`src/rtl/fir_coef_loader_if.sv`:
```
// Coefficient memory bus between the loader and its ROM/RAM.
// The master side drives ROM reads and RAM writes; the slave side returns ROM data.
interface fir_coef_loader_if #(
  parameter int AW = 7,
  parameter int DW = 16,
  parameter int BW = 2
);
  logic [AW-1:0] rom_addr;
  logic          rom_rd;
  logic [DW-1:0] rom_data;
  logic [AW-1:0] ram_addr;
  logic [BW-1:0] ram_bank;
  logic [DW-1:0] ram_wdata;
  logic          ram_we;

  modport master (
    output rom_addr, rom_rd, ram_addr, ram_bank, ram_wdata, ram_we,
    input  rom_data
  );

  modport slave (
    input  rom_addr, rom_rd, ram_addr, ram_bank, ram_wdata, ram_we,
    output rom_data
  );
endinterface

```
`src/rtl/fir_coef_loader.sv`:
```
// Copies len coefficients from ROM into one RAM bank, one tap every four cycles.
// Optional running checksum of written coefficients under FIR_COEF_CHECKSUM_EN.
//
// state | meaning
// IDLE  | waiting for start
// ADDR  | present ROM address k
// READ  | ROM read strobe for tap k
// WRITE | ROM data valid, write it to RAM[bank_q][k]
// NEXT  | advance k or finish
// DONE  | one-cycle completion pulse
module fir_coef_loader #(
  parameter int NTAPS = 64,
  parameter int AW    = 7,
  parameter int DW    = 16,
  parameter int BW    = 2
) (
  input  logic                clk,
  input  logic                reset,
  input  logic                start,
  input  logic                abort,
  input  logic [AW:0]         len,
  input  logic [BW-1:0]       bank_sel,
  fir_coef_loader_if.master   mem,
  output logic                busy,
  output logic                done,
  output logic [DW+AW-1:0]    checksum
);

  typedef enum logic [2:0] {
    IDLE  = 3'd0,
    ADDR  = 3'd1,
    READ  = 3'd2,
    WRITE = 3'd3,
    NEXT  = 3'd4,
    DONE  = 3'd5
  } state_t;

  state_t        state;
  logic [AW-1:0] k;
  logic [AW-1:0] len_q;
  logic [BW-1:0] bank_q;
  logic [AW-1:0] rom_addr_q;
  logic          rom_rd_q;
  logic [AW-1:0] ram_addr_q;
  logic          ram_we_q;

  always_ff @(posedge clk) begin
    if (reset) begin
      state      <= IDLE;
      k          <= '0;
      len_q      <= '0;
      bank_q     <= '0;
      rom_addr_q <= '0;
      rom_rd_q   <= 1'b0;
      ram_addr_q <= '0;
      ram_we_q   <= 1'b0;
      busy       <= 1'b0;
      done       <= 1'b0;
    end else begin
      rom_addr_q <= '0;
      rom_rd_q   <= 1'b0;
      ram_addr_q <= '0;
      ram_we_q   <= 1'b0;
      done       <= 1'b0;
      case (state)
        IDLE: begin
          if (start) begin
            busy <= 1'b1;
            if (len == '0) begin
              state <= DONE;
              done  <= 1'b1;
            end else begin
              state  <= ADDR;
              k      <= '0;
              bank_q <= bank_sel;
              len_q  <= (len > (AW+1)'(NTAPS)) ? AW'(NTAPS) : len[AW-1:0];
            end
          end
        end
        ADDR: begin
          if (abort) begin
            state <= IDLE;
            busy  <= 1'b0;
          end else begin
            state      <= READ;
            rom_addr_q <= k;
            rom_rd_q   <= 1'b1;
          end
        end
        READ: begin
          if (abort) begin
            state <= IDLE;
            busy  <= 1'b0;
          end else begin
            state      <= WRITE;
            ram_addr_q <= k;
            ram_we_q   <= 1'b1;
          end
        end
        WRITE: begin
          if (abort) begin
            state <= IDLE;
            busy  <= 1'b0;
          end else begin
            state <= NEXT;
          end
        end
        NEXT: begin
          if (abort) begin
            state <= IDLE;
            busy  <= 1'b0;
          end else if (k == len_q - AW'(1)) begin
            state <= DONE;
            done  <= 1'b1;
          end else begin
            state      <= ADDR;
            k          <= k + AW'(1);
            rom_addr_q <= k + AW'(1);
          end
        end
        DONE: begin
          state <= IDLE;
          busy  <= 1'b0;
        end
        default: begin
          state <= IDLE;
          busy  <= 1'b0;
        end
      endcase
    end
  end

  assign mem.rom_addr  = rom_addr_q;
  assign mem.rom_rd    = rom_rd_q;
  assign mem.ram_addr  = ram_addr_q;
  assign mem.ram_we    = ram_we_q;
  assign mem.ram_bank  = bank_q;
  // ROM data only arrives during WRITE, so write data is gated rather than registered
  assign mem.ram_wdata = ram_we_q ? mem.rom_data : '0;

`ifdef FIR_COEF_CHECKSUM_EN
  logic [DW+AW-1:0] csum_q;

  always_ff @(posedge clk) begin
    if (reset) begin
      csum_q <= '0;
    end else if (state == IDLE && start) begin
      csum_q <= '0;
    end else if (state == WRITE) begin
      csum_q <= csum_q + {{AW{mem.rom_data[DW-1]}}, mem.rom_data};
    end
  end

  assign checksum = csum_q;
`else
  assign checksum = '0;
`endif

endmodule

```
`src/flat_wrapper.sv`:
```
// flat-port wrapper written by rule: the top's interface ports become plain ports
module fir_coef_loader_flat 
#(
  parameter int NTAPS = 64,
  parameter int AW    = 7,
  parameter int DW    = 16,
  parameter int BW    = 2
)
  (clk, reset, start, abort, len, bank_sel, busy, done, checksum, mem_rom_addr, mem_rom_rd, mem_ram_addr, mem_ram_bank, mem_ram_wdata, mem_ram_we, mem_rom_data);
  fir_coef_loader_if #(.AW(AW), .DW(DW), .BW(BW)) mem_i ();
  input  logic clk;
  input  logic reset;
  input  logic start;
  input  logic abort;
  input  logic [AW:0] len;
  input  logic [BW-1:0] bank_sel;
  output logic busy;
  output logic done;
  output logic [DW+AW-1:0] checksum;
  output wire logic [$bits(mem_i.rom_addr)-1:0] mem_rom_addr;
  output wire logic [$bits(mem_i.rom_rd)-1:0] mem_rom_rd;
  output wire logic [$bits(mem_i.ram_addr)-1:0] mem_ram_addr;
  output wire logic [$bits(mem_i.ram_bank)-1:0] mem_ram_bank;
  output wire logic [$bits(mem_i.ram_wdata)-1:0] mem_ram_wdata;
  output wire logic [$bits(mem_i.ram_we)-1:0] mem_ram_we;
  input wire logic [$bits(mem_i.rom_data)-1:0] mem_rom_data;
  assign mem_rom_addr = mem_i.rom_addr;
  assign mem_rom_rd = mem_i.rom_rd;
  assign mem_ram_addr = mem_i.ram_addr;
  assign mem_ram_bank = mem_i.ram_bank;
  assign mem_ram_wdata = mem_i.ram_wdata;
  assign mem_ram_we = mem_i.ram_we;
  assign mem_i.rom_data = mem_rom_data;
  fir_coef_loader #(.NTAPS(NTAPS), .AW(AW), .DW(DW), .BW(BW)) u_core (.clk(clk), .reset(reset), .start(start), .abort(abort), .len(len), .bank_sel(bank_sel), .mem(mem_i), .busy(busy), .done(done), .checksum(checksum));
endmodule
```
`config.mk`:
```
export PLATFORM = ihp-sg13g2
export DESIGN_NAME = fir_coef_loader_flat
export DESIGN_NICKNAME = d
export VERILOG_FILES = /design/src/rtl/fir_coef_loader_if.sv /design/src/rtl/fir_coef_loader.sv /design/src/flat_wrapper.sv
export SDC_FILE = /design/constraint.sdc
export NUM_CORES = 1
export LEC_CHECK = 0
export BUFFER_PORTS_ARGS = -buffer_cell sg13g2_buf_2
export CORE_MARGIN = 24
export CORE_UTILIZATION = 45
export CTS_CLUSTER_DIAMETER = 60
export DETAILED_ROUTE_END_ITERATION = 12
export PLACE_DENSITY = 0.7
export SETUP_SLACK_MARGIN = 0.1
export SYNTH_ARGS = -nofsm -noshare
export SYNTH_HDL_FRONTEND = slang
export SYNTH_SLANG_ARGS = --single-unit
```
`constraint.sdc`:
```
create_clock -name clk -period 1.99 [get_ports clk]
set_input_delay 0.597 -clock clk [delete_from_list [all_inputs] [get_ports clk]]
set_output_delay 0.597 -clock clk [all_outputs]
set_load 0.02 [all_outputs]
```
==> flow_summary.toml <==
[status]
status = "complete, no violations"

[finish]
post-route-util = 0.602
final_common_cell = "buf_2"
drive_gt1_frac = 0.232
final_cell_mix = "buf_2 (65), dfrbpq_1 (37), tiehi (37)"
area_growth_pct = 25.9
diodes = 0
finalNetCount = 395

[die]
rows = 23
io_pins = 89
core_area_mm2 = 0.00797
dieArea_mm2 = 0.0196
tap_cells = 0
initial_core_util = 0.478
die_h_um = 140
dieWidth_um = 140

[job]
cap_violations = 0

[sta]
skew_ns = 0.00666
relSlewSlack = 0.901
fin_crit_ns = 1.54
grt_setup_unrepaired = "false"
worst_pin_slew_ns = 0.248
finalCritPeriodShare = 0.775
hold_viol = 0
fin_setup_tns_ns = 0
hold_slack_ns = 0.300
drv_fanout = 0
setup_viol_count_final = 0
fmax_ghz = 0.648
slew_violations = 0

[placed_design]
portBuffers = 65
gp_congestion = 0.612
dpl.hpwl_mm = 6.66

[power]
irDropWorstVdd_uv = 3610
p_int_mw = 1.23
power-per-cell-area_mw_per_mm2 = 308
swShare = 0.169
power.switching_uw = 250
p_comb_frac = 0.076
pwr-share-seq = 0.693
leakage_nw = 217
power_frac_clock = 0.231

[setup_path]
rrSetupSlack_ns = 0.47
worstReg2RegStart = "u_core.len_q[1]$_SDFFE_PP0P_"
worstReg2RegEnd = "u_core.mem.rom_addr[6]$_SDFF_PP0_"
cp_max_fo = 7
endpoint = "mem_ram_wdata[11]"
worstSetupPathType = "reg -> out"
start_kind = "flop"
cp.required_ns = 1.39
cp-end-kind = "output pin"
r2r_cells = 8
arrival_ns = 0.95
cp-startpoint = "u_core.mem.ram_we$_SDFF_PP0_"

[grt]
grt_pass1_wl_mm = 11.9
grt_use_total = 0.0557
grt_pass1_vias = 1826
grtUsagemetal3 = 0.0960
grt_max_degree = 9
gr-total-overflow = 0
use_metal2 = 0.130
antenna_found_initial = 0
busiest_layer = "Metal2"
use_metal4 = 0

[drt]
drc = 0
avgViaCountPerCell = 4.98
vias = 1824
ant_nets = 0
dr.pass1.iters = 4
wl_per_cell_um = 21.7
drtIter0Drc = 99
drt_wl_total_mm = 7.96

[yosys]
yosysUniqueCellTypes = 37
synth_top_area_frac = 0.476
ys_ff_latch = 37
ys_warn_count = 1
syn_area_per_cell_um2 = 15.1
synth_cells = 252
synth_area_leaders = "dfrbpq_1 (48%), and2_1 (7.4%), buf_1 (5.3%)"
yosysSeqAreaShare = 0.476
synth_top_area_cell = "dfrbpq_1"
synth_area_mm2 = 0.00381

[clocking]
cts_root_buf = "buf_4"
cts_num_sinks = 37
cts_tree = "built"
ctsHoldBuffers = 0
path_clk_slew_ns = 0.04
clk_latency_ns = 0.23
post-cts-setup-buffer-count = 0
cts_buffer_depth = 2
ctsResizeCount = 0
numCtsBuffers = 9
cts_max_level = 3

[min_path]
hp-class = "reg -> reg"
==> metal layers <==
metal	vias up	routed length, um
Metal5	-	0
Metal4	0	94
Metal2	784	3990
Metal3	25	3870
Metal1	1015	-
==> critical path, stage by stage (launching register included) <==
cell      delay (ns)
dfrbpq_1        0.22
buf_1           0.14
buf_1           0.15
and2_1          0.11
buf_2           0.10
==> layout make-up <==
type	count	area, um^2
tie cells	60	435
repair buffers	77	677
inverters	10	54.4
fillers	454	3180
clock buffers	9	131
clock inverters	3	16.3
flip-flops and latches	37	1810
multi-input cells	170	1670
==> stage by stage <==
| stage | setup slack (ns) | total power [mW] | cells | area [um^2] |
|---|---|---|---|---|
| 2_1_floorplan | 0.482 | 1.12 | 310 | 4230 |
| 3_3_place_gp | 0.356 | 1.14 | 354 | 4650 |
| 3_5_place_dp | 0.287 | 1.15 | 354 | 4650 |
| 4_1_cts | 0.421 | 1.50 | 366 | 4800 |
| 5_1_grt | 0.330 | 1.55 | 366 | 4800 |
| 6_report | 0.448 | 1.48 | 366 | 4800 |
==> power groups by stage <==
stage	combinational, mW	sequential [mW]	clock, mW
2_1_floorplan	0.0805	1.04	0
3_3_place_gp	0.108	1.04	0
3_5_place_dp	0.110	1.04	0
4_1_cts	0.110	1.02	0.362
5_1_grt	0.126	1.02	0.397
6_report	0.113	1.03	0.341
==> sequential cells by signal (all words and copies together), names as in the netlist <==
| signal | flops |
|---|---|
| u_core.busy | 1 |
| u_core.done | 1 |
| u_core.k | 7 |
| u_core.len_q | 7 |
| u_core.mem.ram_addr | 7 |
| u_core.mem.ram_bank | 2 |
| u_core.mem.ram_we | 1 |
| u_core.mem.rom_addr | 7 |
| u_core.mem.rom_rd | 1 |
| u_core.state | 3 |
==> synthesized netlist by cell type <==
library cell and count:
dfrbpq_1 37, and2_1 31, buf_1 28, a21oi_1 19, nand2_1 19, nor2_1 14
o21ai_1 14, nand3_1 11, inv_1 10, a21o_1 8, nor2b_1 8, a22oi_1 4
nand2b_1 4, nor3_1 4, or2_1 4, buf_2 3, nand4_1 3, nor4_1 3
xnor2_1 3, xor2_1 3, buf_4 2, mux2_1 2, nand2_2 2, nor2_2 2
nor4_2 2, a21o_2 1, a21oi_2 1, a221oi_1 1, and3_1 1, and4_1 1
mux2_2 1, nand3b_1 1, nor3_2 1, or3_1 1, or3_2 1, tiehi 1
tielo 1
==> cell families (layout without fill, tap and decap cells) <==
logic type | count (synthesis) | after routing | synth area share
xor gates and xnor gates | 6 | 6 | 0.0229
muxes | 3 | 3 | 0.0148
and+or+nand+nor | 113 | 113 | 0.272
other | 2 | 60 | 0.00381
DFF | 37 | 37 | 0.476
AOI/OAI and AO/OA | 48 | 48 | 0.128
buffers and inverters | 43 | 99 | 0.0824
==> worst min-delay path by stage <==
stage                                        start                             endpoint  slack, ns  depth (start not counted)
6_report       u_core.mem.ram_bank[0]$_SDFFE_PP0P_  u_core.mem.ram_bank[0]$_SDFFE_PP0P_       0.30                          2
5_1_grt        u_core.mem.ram_bank[0]$_SDFFE_PP0P_  u_core.mem.ram_bank[0]$_SDFFE_PP0P_       0.33                          2
4_1_cts        u_core.mem.ram_bank[0]$_SDFFE_PP0P_  u_core.mem.ram_bank[0]$_SDFFE_PP0P_       0.30                          2
3_5_place_dp   u_core.mem.ram_bank[0]$_SDFFE_PP0P_  u_core.mem.ram_bank[0]$_SDFFE_PP0P_       0.29                          2
3_3_place_gp   u_core.mem.ram_bank[0]$_SDFFE_PP0P_  u_core.mem.ram_bank[0]$_SDFFE_PP0P_       0.29                          2
2_1_floorplan             u_core.k[6]$_SDFFE_PP0P_    u_core.mem.ram_addr[6]$_SDFF_PP0_       0.28                          1
Note: power is estimated with default switching activity, not from simulation.
